===== config.mk =====
export PLATFORM = asap7
export DESIGN_NAME = uart_tx_arbiter
export DESIGN_NICKNAME = d
export VERILOG_FILES = /design/src/rtl/uart_tx_arbiter.sv
export SDC_FILE = /design/constraint.sdc
export NUM_CORES = 1
export LEC_CHECK = 0
export BUFFER_PORTS_ARGS = -buffer_cell BUFx2_ASAP7_75t_R
export CAP_MARGIN = 40
export CORE_ASPECT_RATIO = 0.5
export CORE_MARGIN = 2.5
export CORE_UTILIZATION = 55
export CORNER = BC
export CTS_CLUSTER_DIAMETER = 8
export DETAILED_ROUTE_END_ITERATION = 10
export PLACE_DENSITY = 0.77
export SYNTH_ARGS = -nofsm -noshare
export SYNTH_HDL_FRONTEND = slang
export SYNTH_SLANG_ARGS = --single-unit
export TNS_END_PERCENT = 50

===== constraint.sdc =====
# times in ps, capacitances in fF
create_clock -name clock -period 380 [get_ports clock]
set_input_delay 0 -clock clock [delete_from_list [all_inputs] [get_ports clock]]
set_output_delay 0 -clock clock [all_outputs]
set_load 2 [all_outputs]

===== src/rtl/uart_tx_arbiter.sv =====
// UART sender arbiter: shares one UART sender between a 1-deep DMA
// slot and a CPU byte FIFO, round-robin when both sides are pending.
module uart_tx_arbiter #(
    parameter int FIFO_DEPTH = 16,
    parameter int BUSY_WAIT  = 4
) (
    input  logic                          clock,
    input  logic                          reset,
    input  logic                          dma_req,
    input  logic [7:0]                    dma_data,
    output logic                          dma_pending,
    input  logic                          cpu_push,
    input  logic [7:0]                    cpu_data,
    output logic                          cpu_full,
    output logic [$clog2(FIFO_DEPTH):0]   cpu_count,
    output logic [1:0]                    overflow,
    input  logic                          tx_busy,
    output logic                          tx_start,
    output logic [7:0]                    sdata,
    output logic                          idle
);

    localparam int PW = $clog2(FIFO_DEPTH);
    localparam int CW = PW + 1;
    localparam int TW = $clog2(BUSY_WAIT + 1);

    typedef enum logic [1:0] {
        IDLE,
        START,
        WAIT_BUSY,
        WAIT_DONE
    } state_e;

    state_e          state_q, state_d;
    logic [TW-1:0]   timer_q, timer_d;
    logic [7:0]      sdata_q, sdata_d;
    logic            rr_q, rr_d;
    logic            slot_q, slot_d;
    logic [7:0]      slot_data_q, slot_data_d;
    logic [PW-1:0]   wr_ptr_q, wr_ptr_d;
    logic [PW-1:0]   rd_ptr_q, rd_ptr_d;
    logic [CW-1:0]   count_q, count_d;
    logic [1:0]      ovf_q, ovf_d;
    logic [7:0]      mem [FIFO_DEPTH];

    logic            grant_dma;
    logic            grant_cpu;
    logic            push_ok;
    logic            cpu_has;

    assign cpu_has     = (count_q != '0);
    assign cpu_full    = (count_q == CW'(FIFO_DEPTH));
    assign push_ok     = cpu_push && !cpu_full;
    assign dma_pending = slot_q;
    assign cpu_count   = count_q;
    assign overflow    = ovf_q;
    assign sdata       = sdata_q;
    assign idle        = (state_q == IDLE) && !slot_q && !cpu_has;

    // Arbitration and sender handshake sequencing (rr_q=0 means DMA next)
    always_comb begin
        state_d   = state_q;
        timer_d   = timer_q;
        sdata_d   = sdata_q;
        rr_d      = rr_q;
        grant_dma = 1'b0;
        grant_cpu = 1'b0;
        tx_start  = 1'b0;
        unique case (state_q)
            IDLE: begin
                if ((slot_q || cpu_has) && !tx_busy) begin
                    if (slot_q && cpu_has) begin
                        grant_dma = !rr_q;
                        grant_cpu = rr_q;
                        rr_d      = !rr_q;
                    end else begin
                        grant_dma = slot_q;
                        grant_cpu = cpu_has;
                    end
                    sdata_d = grant_dma ? slot_data_q : mem[rd_ptr_q];
                    state_d = START;
                end
            end
            START: begin
                tx_start = 1'b1;
                timer_d  = '0;
                state_d  = WAIT_BUSY;
            end
            WAIT_BUSY: begin
                if (tx_busy) begin
                    state_d = WAIT_DONE;
                end else if (timer_q == TW'(BUSY_WAIT - 1)) begin
                    state_d = IDLE;
                end else begin
                    timer_d = timer_q + 1'b1;
                end
            end
            WAIT_DONE: begin
                if (!tx_busy) begin
                    state_d = IDLE;
                end
            end
            default: state_d = IDLE;
        endcase
    end

    // DMA slot, FIFO pointers/count and sticky overrun flags
    always_comb begin
        slot_d      = slot_q;
        slot_data_d = slot_data_q;
        wr_ptr_d    = wr_ptr_q;
        rd_ptr_d    = rd_ptr_q;
        count_d     = count_q;
        ovf_d       = ovf_q;
        if (grant_dma) begin
            slot_d = 1'b0;
        end
        if (dma_req && (!slot_q || grant_dma)) begin
            slot_d      = 1'b1;
            slot_data_d = dma_data;
        end
        if (dma_req && slot_q && !grant_dma) begin
            ovf_d[0] = 1'b1;
        end
        if (cpu_push && cpu_full) begin
            ovf_d[1] = 1'b1;
        end
        if (push_ok) begin
            wr_ptr_d = wr_ptr_q + 1'b1;
        end
        if (grant_cpu) begin
            rd_ptr_d = rd_ptr_q + 1'b1;
        end
        unique case ({push_ok, grant_cpu})
            2'b10:   count_d = count_q + 1'b1;
            2'b01:   count_d = count_q - 1'b1;
            default: count_d = count_q;
        endcase
    end

    // State and datapath registers
    always_ff @(posedge clock or posedge reset) begin
        if (reset) begin
            state_q     <= IDLE;
            timer_q     <= '0;
            sdata_q     <= '0;
            rr_q        <= 1'b0;
            slot_q      <= 1'b0;
            slot_data_q <= '0;
            wr_ptr_q    <= '0;
            rd_ptr_q    <= '0;
            count_q     <= '0;
            ovf_q       <= '0;
        end else begin
            state_q     <= state_d;
            timer_q     <= timer_d;
            sdata_q     <= sdata_d;
            rr_q        <= rr_d;
            slot_q      <= slot_d;
            slot_data_q <= slot_data_d;
            wr_ptr_q    <= wr_ptr_d;
            rd_ptr_q    <= rd_ptr_d;
            count_q     <= count_d;
            ovf_q       <= ovf_d;
        end
    end

    // FIFO storage; contents are meaningless until written, so no reset
    always_ff @(posedge clock) begin
        if (push_ok) begin
            mem[wr_ptr_q] <= cpu_data;
        end
    end

endmodule


==> out/metrics.cfg, run 1 <==
[final_layout]
synthToLayoutAreaGrowth_pct=13.0
insertedDiodeCount=0
drive_above_1_share=0.342
layout.nets=1022
final_util=0.642

[synthesis]
syn_inst=867
yosys-top-cells-area=DFFHQNx1 (32%), DFFASRHQNx1 (12%), NOR2x1 (8.1%), NAND2x1 (8.0%), AO21x1 (7.6%)
synth_sequential_area_ratio=0.446
ys_warn_count=1
synth_xor_xnor_area_share=0.0126
synth_comb_area_leader=compound AO/OA/AOI/OAI gates
ys.flop_type=DFFHQNx1
syn_area_per_cell_um2=0.134
synth_top_area_share=0.322
yosys.area_share.simple=0.223
synthMostInstantiatedCell=DFFHQNx1
ys_top_cells_by_count=DFFHQNx1 (128), NOR2x1 (108), NAND2x1 (106)
synth_cell_types=39
synth_area_um2=116
synth_adder_area_share=0.00352
post-synth-top-area-cell=DFFHQNx1
synth_compound_area_frac=0.224
async_reset_ff_frac=0.229
ys_ff_latch=166

[power_and_ir_drop]
sw_frac_of_total=0.343
p_leak_nw=74.7
internal_power_w=0.00257
power_w=0.00391
power.density_mw_per_mm2=29800
p_comb_frac=0.429
peakVddDrop_mv=8.71
clkPwrFrac=0.173
switchingPower_w=0.00134
pwr-share-seq=0.398

[timing]
grt_setup_unrepaired=false
setup_slack_ps=68.9
hold_ws_ps=2.73
fin_crit_sh=0.819
hold_viol_final=0
finalCriticalPeriod_ps=311
tns_ps=0
slew_headroom=0.548
fmax_mhz=3210
maxSlewViolCount=0
skew_ps=4.54
setup_violations=0
worstMarginPinSlew_ps=145

[cts]
cts_tree=done
cts_hold_buffers=93
cts_setup_buffers=0
cts_resized=0
clk_latency_ps=64
numCtsBuffers=17
clock_sinks=166
htree_levels=4
path_clk_slew_ps=14
root_buffer=BUFx4
cts_buffer_depth=2

[critical_path]
slowest_stage=DFFASRHQNx1
worstSetupEndpointType=register
worstSetupPathType=register to register
reg2reg_slack_ps=69
start_kind=register
required_ps=431
crit_fanout=5
cp_slowest_stage_delay_ps=58
r2r-start=cpu_count[3]$_DFFE_PP0P_
cp.arrival_ps=362
worstSetupStartpoint=cpu_count[3]$_DFFE_PP0P_
r2r-end=cpu_count[3]$_DFFE_PP0P_
reg2reg_depth=10
worstPathCellList=AND5x2, AOI211x1, NAND3x1, INVx1, FAx1, INVx1, FAx1, AND4x1, AO21x1, XNOR2x1

[grt]
grt_overflow=0
grt_max_degree=39
grt_pass1_wl_um=3610
grt_use_total=0.0717
grt_pass1_vias=6999

[detailed_routing]
drt-total-wl_um=2290
drt_iter0_drc=197
viasPerCell=7.38
vias=8011
routedWlPerCell_um=2.11
final_antenna_net_count=0
drtPass1Iterations=4
drcViolationCount=0

[placed_design]
place_congestion=0.558
dpl.hpwl_um=1500
portBuffers=39
pre_cts_slack_ps=78.1

[die]
row_count=37
ios=40
die_area_um2=390
coreArea_um2=204
start_util=0.568
die_width_um=25.5
die_height_um=15.3

[flow_run]
maxCapViolCount=0

[run_status]
status=finished clean

[min_path]
hold_class=primary input to asynchronous set/reset pin

[layout by cell type (no fill, tap or decap), types with 6 or more instances in the layout]
master	count
OR3x1	13
AND4x2	7
OA33x2	12
AND5x2	7
BUFx2	132
TIEHIx1	38
OA222x2	6
BUFx10	16
AO21x1	101
DFFASRHQNx1	38
NOR2x1	108
INVx1	103
OA21x2	36
NAND2x1	106
OA211x2	66
AND3x1	9
DFFHQNx1	128
AO21x2	11
AND2x2	12
BUFx3	7
XNOR2x2	7
[logic make-up after synthesis]
family / Yosys count
AND/OR/NAND/NOR: 274
AO/OA/AOI/OAI: 245
buffers and inverters: 170
flip-flops: 166
XOR/XNOR: 9
adder cells (fa/ha/maj): 2
other: 1
[layout make-up]
type | count | area, um2
Fill cell | 990 | 73.3
Clock buffer | 22 | 4.83
Clock inverter | 10 | 1.72
Sequential cell | 166 | 51.7
Tap cell | 74 | 2.16
Multi-Input combinational cell | 530 | 53.7
Tie cell | 38 | 1.66
Timing Repair Buffer | 142 | 10.8
Inverter | 104 | 4.56
[state kept, by name, summed over array words and instances (netlist names)]
| name | cells |
|---|---|
| rd_ptr_q | 4 |
| dma_pending | 1 |
| timer_q | 3 |
| cpu_count | 5 |
| mem | 128 |
| wr_ptr_q | 4 |
| rr_q | 1 |
| overflow | 2 |
| state_q | 2 |
| sdata | 8 |
| slot_data_q | 8 |
[worst max-delay path: cells and delay by family (launching register included)]
family	cells	cell delay (ps)
xor gates and xnor gates	1	16
adders and majority gates	2	52
and+or+nand+nor	3	91
buffers and inverters	2	39
DFF	1	58
AOI/OAI and AO/OA	2	40
[per-layer routing]
| metal | vias up | GRT usage | wire [um] |
|---|---|---|---|
| M7 | - | 0 | 0 |
| M6 | 0 | 0 | 0 |
| M5 | 0 | 0.0136 | 35 |
| M4 | 45 | 0.0227 | 252 |
| M3 | 480 | 0.134 | 1030 |
| M2 | 4377 | 0.179 | 968 |
| M1 | 3109 | - | - |
[power groups by stage]
stage	clock (W)	combinational [W]	sequential, W
finish	0.000677	0.00168	0.00156
global route	0.000703	0.00175	0.00158
CTS	0.000680	0.00167	0.00156
detailed placement	0	0.00160	0.00158
global placement	0	0.00158	0.00157
floorplan	0	0.00151	0.00152
[worst max path at each step]
stage	depth (start not counted)	slack (ps)	end
4_1_cts	10	72	cpu_count[3]$_DFFE_PP0P_
3_5_place_dp	10	78	cpu_count[3]$_DFFE_PP0P_
2_1_floorplan	10	78	cpu_count[3]$_DFFE_PP0P_
5_1_grt	10	57	cpu_count[3]$_DFFE_PP0P_
3_3_place_gp	10	84	cpu_count[3]$_DFFE_PP0P_
6_report	10	69	cpu_count[3]$_DFFE_PP0P_
[through the flow]
step,std cells,instance area [um2]
6_report,1086,131
5_1_grt,1086,131
4_1_cts,1086,131
3_5_place_dp,961,118
3_3_place_gp,959,117
2_1_floorplan,904,118
Note: power is estimated with default switching activity, not from simulation.
==> run 2, diff against run 1 <==
--- a/config.mk
+++ b/config.mk
@@ -5,6 +5,7 @@
 export SDC_FILE = /design/constraint.sdc
 export NUM_CORES = 1
 export LEC_CHECK = 0
+export ABC_AREA = 1
 export BUFFER_PORTS_ARGS = -buffer_cell BUFx2_ASAP7_75t_R
 export CAP_MARGIN = 40
 export CORE_ASPECT_RATIO = 0.5
==> constraint.sdc (replaced) <==
# times in ps, capacitances in fF
create_clock -name clock -period 290 [get_ports clock]
set_input_delay 0 -clock clock [delete_from_list [all_inputs] [get_ports clock]]
set_output_delay 0 -clock clock [all_outputs]
set_load 2 [all_outputs]
==> run 2 against run 1 <==
Fmax is 12% higher; sequential share of layout area is 1.9 points lower; largest power group unchanged; die area is 2.7% higher; register-to-register slack worse by 57 ps; critical path depth is 3 higher; largest cell class unchanged; highest routed layer unchanged; final area is 5.1% higher; synthesized cell count is 0.35% lower; critical endpoint unchanged.
==> out/metrics.cfg, run 2 <==
[final_layout]
insertedDiodeCount=0  ; unchanged
regMostFlops=mem
layout_common_cells=NAND2x1 (170), OA21x2 (133), BUFx2 (133), DFFHQNx1 (128), OAI21x1 (64)
stdcell_count=1122  ; +3.3%
final_util=0.645  ; +0.00301
final_common_cell=NAND2x1
drive_above_1_share=0.363  ; +0.0214
layout.nets=1056  ; +3.3%
largest_reg_flops=128  ; unchanged
final_area_um2=138  ; +5.1%
fill_cells=1046  ; +5.7%
synthToLayoutAreaGrowth_pct=14.5

[timing]
finalCriticalPeriod_ps=278  ; -33.2 ps
grt_setup_unrepaired=false
fmax_mhz=3600  ; +12%
hold_viol_final=0  ; unchanged
worstMarginPinSlew_ps=115  ; -29.8 ps
setup_violations=0  ; unchanged
tns_ps=0  ; unchanged
fin_crit_sh=0.958  ; +0.140
skew_ps=4.68  ; +0.136 ps
maxSlewViolCount=0  ; unchanged
slew_headroom=0.641  ; +0.0932

[grt]
grt_max_degree=33  ; -15%
grt_pass1_wl_um=3900  ; +8.0%
grt_use_total=0.0744  ; +0.00274
grt_overflow=0  ; unchanged
grt_pass1_vias=7463  ; +6.6%

[power_and_ir_drop]
p_comb_frac=0.483  ; +0.054
power.density_mw_per_mm2=39500  ; +33%
sw_frac_of_total=0.388  ; +0.0450
peakVddDrop_mv=13.5  ; +55%
power_w=0.00545  ; +39%
switchingPower_w=0.00212  ; +58%
clkPwrFrac=0.154  ; -0.019
internal_power_w=0.00333  ; +30%
p_leak_nw=78.2  ; +4.8%
pwr-share-seq=0.363  ; -0.035

[critical_path]
slowest_stage=DFFASRHQNx1
start_kind=register
cp_top_family=buffers and inverters
crit_fanout=4  ; -1
cp_slowest_stage_delay_ps=55  ; -3 ps
worstSetupPathDepth=13  ; +3
timing.critical_path.buf_inv=4  ; +2
worstPathCellList=NAND2x2, NOR2x2, AOI21x1, INVx2, NAND2x2, INVx3, FAx1, INVx1, FAx1, INVx1, AOI21x1, OAI21x1, NAND2x1
worstSetupPathType=register to register
cp.arrival_ps=328  ; -34 ps
required_ps=340  ; -91 ps
worstSetupEndpointType=register
reg2reg_depth=13  ; +3

[placed_design]
dpl.hpwl_um=1610  ; +7.2%
placed_cell_area_um2=125  ; +5.9%
portBuffers=39  ; unchanged
dp_cells=994  ; +3.4%
place_congestion=0.555  ; -0.63%

[die]
row_count=38  ; +2.7%
die_height_um=15.5  ; +1.2%
start_util=0.563  ; -0.00499
coreArea_um2=214  ; +4.6%
die_area_um2=401  ; +2.7%
ios=40  ; unchanged
die_width_um=25.9  ; +1.5%

[synthesis]
ys_warn_count=1  ; unchanged
post-synth-top-area-cell=DFFHQNx1
ys.flop_type=DFFHQNx1
syn_inst=864  ; -0.35%
async_reset_ff_frac=0.229  ; unchanged
synth_cell_types=32  ; -18%
syn_area_per_cell_um2=0.139  ; +4.0%
synth_sequential_area_ratio=0.430  ; -0.0158
ys_top_cells_by_count=NAND2x1 (170), OA21x2 (133), DFFHQNx1 (128)
yosys-top-cells-area=DFFHQNx1 (31%), NAND2x1 (12%), DFFASRHQNx1 (12%), OA21x2 (11%), OAI21x1 (6.2%)
synth_top_area_share=0.310  ; -0.0114
synth_area_um2=120  ; +3.7%
ys_ff_latch=166  ; unchanged
synthMostInstantiatedCell=NAND2x1

[min_path]
min_path_cells=5
hold_class=primary input to register

[detailed_routing]
final_antenna_net_count=0  ; unchanged
drcViolationCount=0  ; unchanged
routedWlPerCell_um=2.19  ; +4.1%
drt_iter0_drc=142  ; -28%
drtPass1Iterations=3  ; -1
viasPerCell=7.28  ; -1.4%
drt-total-wl_um=2460  ; +7.6%
vias=8163  ; +1.9%

[cts]
cts_buffer_depth=2  ; unchanged
cts_tree=done
numCtsBuffers=17  ; unchanged
clock_sinks=166  ; unchanged
htree_levels=4  ; unchanged
cts_resized=0  ; unchanged
root_buffer=BUFx4
path_clk_slew_ps=14  ; about the same
clk_latency_ps=64  ; about the same

[run_status]
status=finished clean

[flow_run]
maxCapViolCount=0  ; unchanged

-- run 2: stage by stage --
step | setup WS (ps) | hold slack, ps
2_1_floorplan | -13.6 | 2.33
3_3_place_gp | 15.2 | 15.7
3_5_place_dp | 9.49 | 16.0
4_1_cts | 6.76 | 3.18
5_1_grt | 0.129 | 4.26
6_report | 12.1 | 5.96
-- run 2: power groups by stage --
stage	registers, W	logic (W)	clock network (W)
finish	0.00198	0.00263	0.000838
global route	0.00200	0.00275	0.000866
CTS	0.00198	0.00262	0.000841
detailed placement	0.00201	0.00253	0
global placement	0.00200	0.00251	0
floorplan	0.00197	0.00225	0
-- run 2: worst register-to-register path, stage by stage (launching register included) --
cell and delay (ps):
DFFASRHQNx1 55, NAND2x2 23, NOR2x2 15, AOI21x1 14
INVx2 15, NAND2x2 14, INVx3 10, FAx1 17
INVx1 20, FAx1 32, INVx1 20, AOI21x1 15
OAI21x1 9, NAND2x1 9
-- run 2: what timing repair did --
action | CTS | global route
hold buffers | 90 | 3
hold endpoints to repair | 175 | 21
setup endpoints to repair | 0 | 1
setup buffers | 0 | 2
-- run 2: cells by family (layout without fill, tap and decap cells) --
group,after synthesis,after routing,share of synthesized area
xor gates and xnor gates,8,8,0.0107
AOI/OAI and AO/OA,314,314,0.281
and+or+nand+nor,271,271,0.216
other,1,38,0.000363
buffers and inverters,102,247,0.0592
DFF,166,166,0.430
adders and majority gates,2,2,0.00339
-- run 2: layout make-up --
cell class	count	area [um2]	share of cell area
Sequential cell	166	51.7	0.375
Tie cell	38	1.66	0.0121
Clock inverter	11	1.24	0.00899
Timing Repair Buffer	163	12.6	0.0916
Multi-Input combinational cell	595	61.5	0.446
Inverter	52	2.39	0.0173
Clock buffer	21	4.55	0.0330
Tap cell	76	2.22	0.0161
-- run 2: path summary, 6_finish.rpt --
path,startpoint,slack [ps],endpoint
min in group asynchronous,reset,9,sdata[3]$_DFFE_PP0P_
max,cpu_count[3]$_DFFE_PP0P_,12,cpu_count[3]$_DFFE_PP0P_
max reg2reg,cpu_count[3]$_DFFE_PP0P_,12,cpu_count[3]$_DFFE_PP0P_
min,cpu_data[7],6,mem[10][7]$_DFFE_PP_
max in group asynchronous,reset,228,wr_ptr_q[1]$_DFFE_PP0P_
min reg2reg,timer_q[2]$_DFFE_PP0P_,39,timer_q[2]$_DFFE_PP0P_
-- run 2: routing by layer --
metal	wire [um]	vias up	GRT usage
M1	-	3153	-
M2	943	4503	0.177
M3	1200	463	0.146
M4	267	44	0.0210
M5	49	0	0.0170
M6	0	0	0
M7	0	-	0
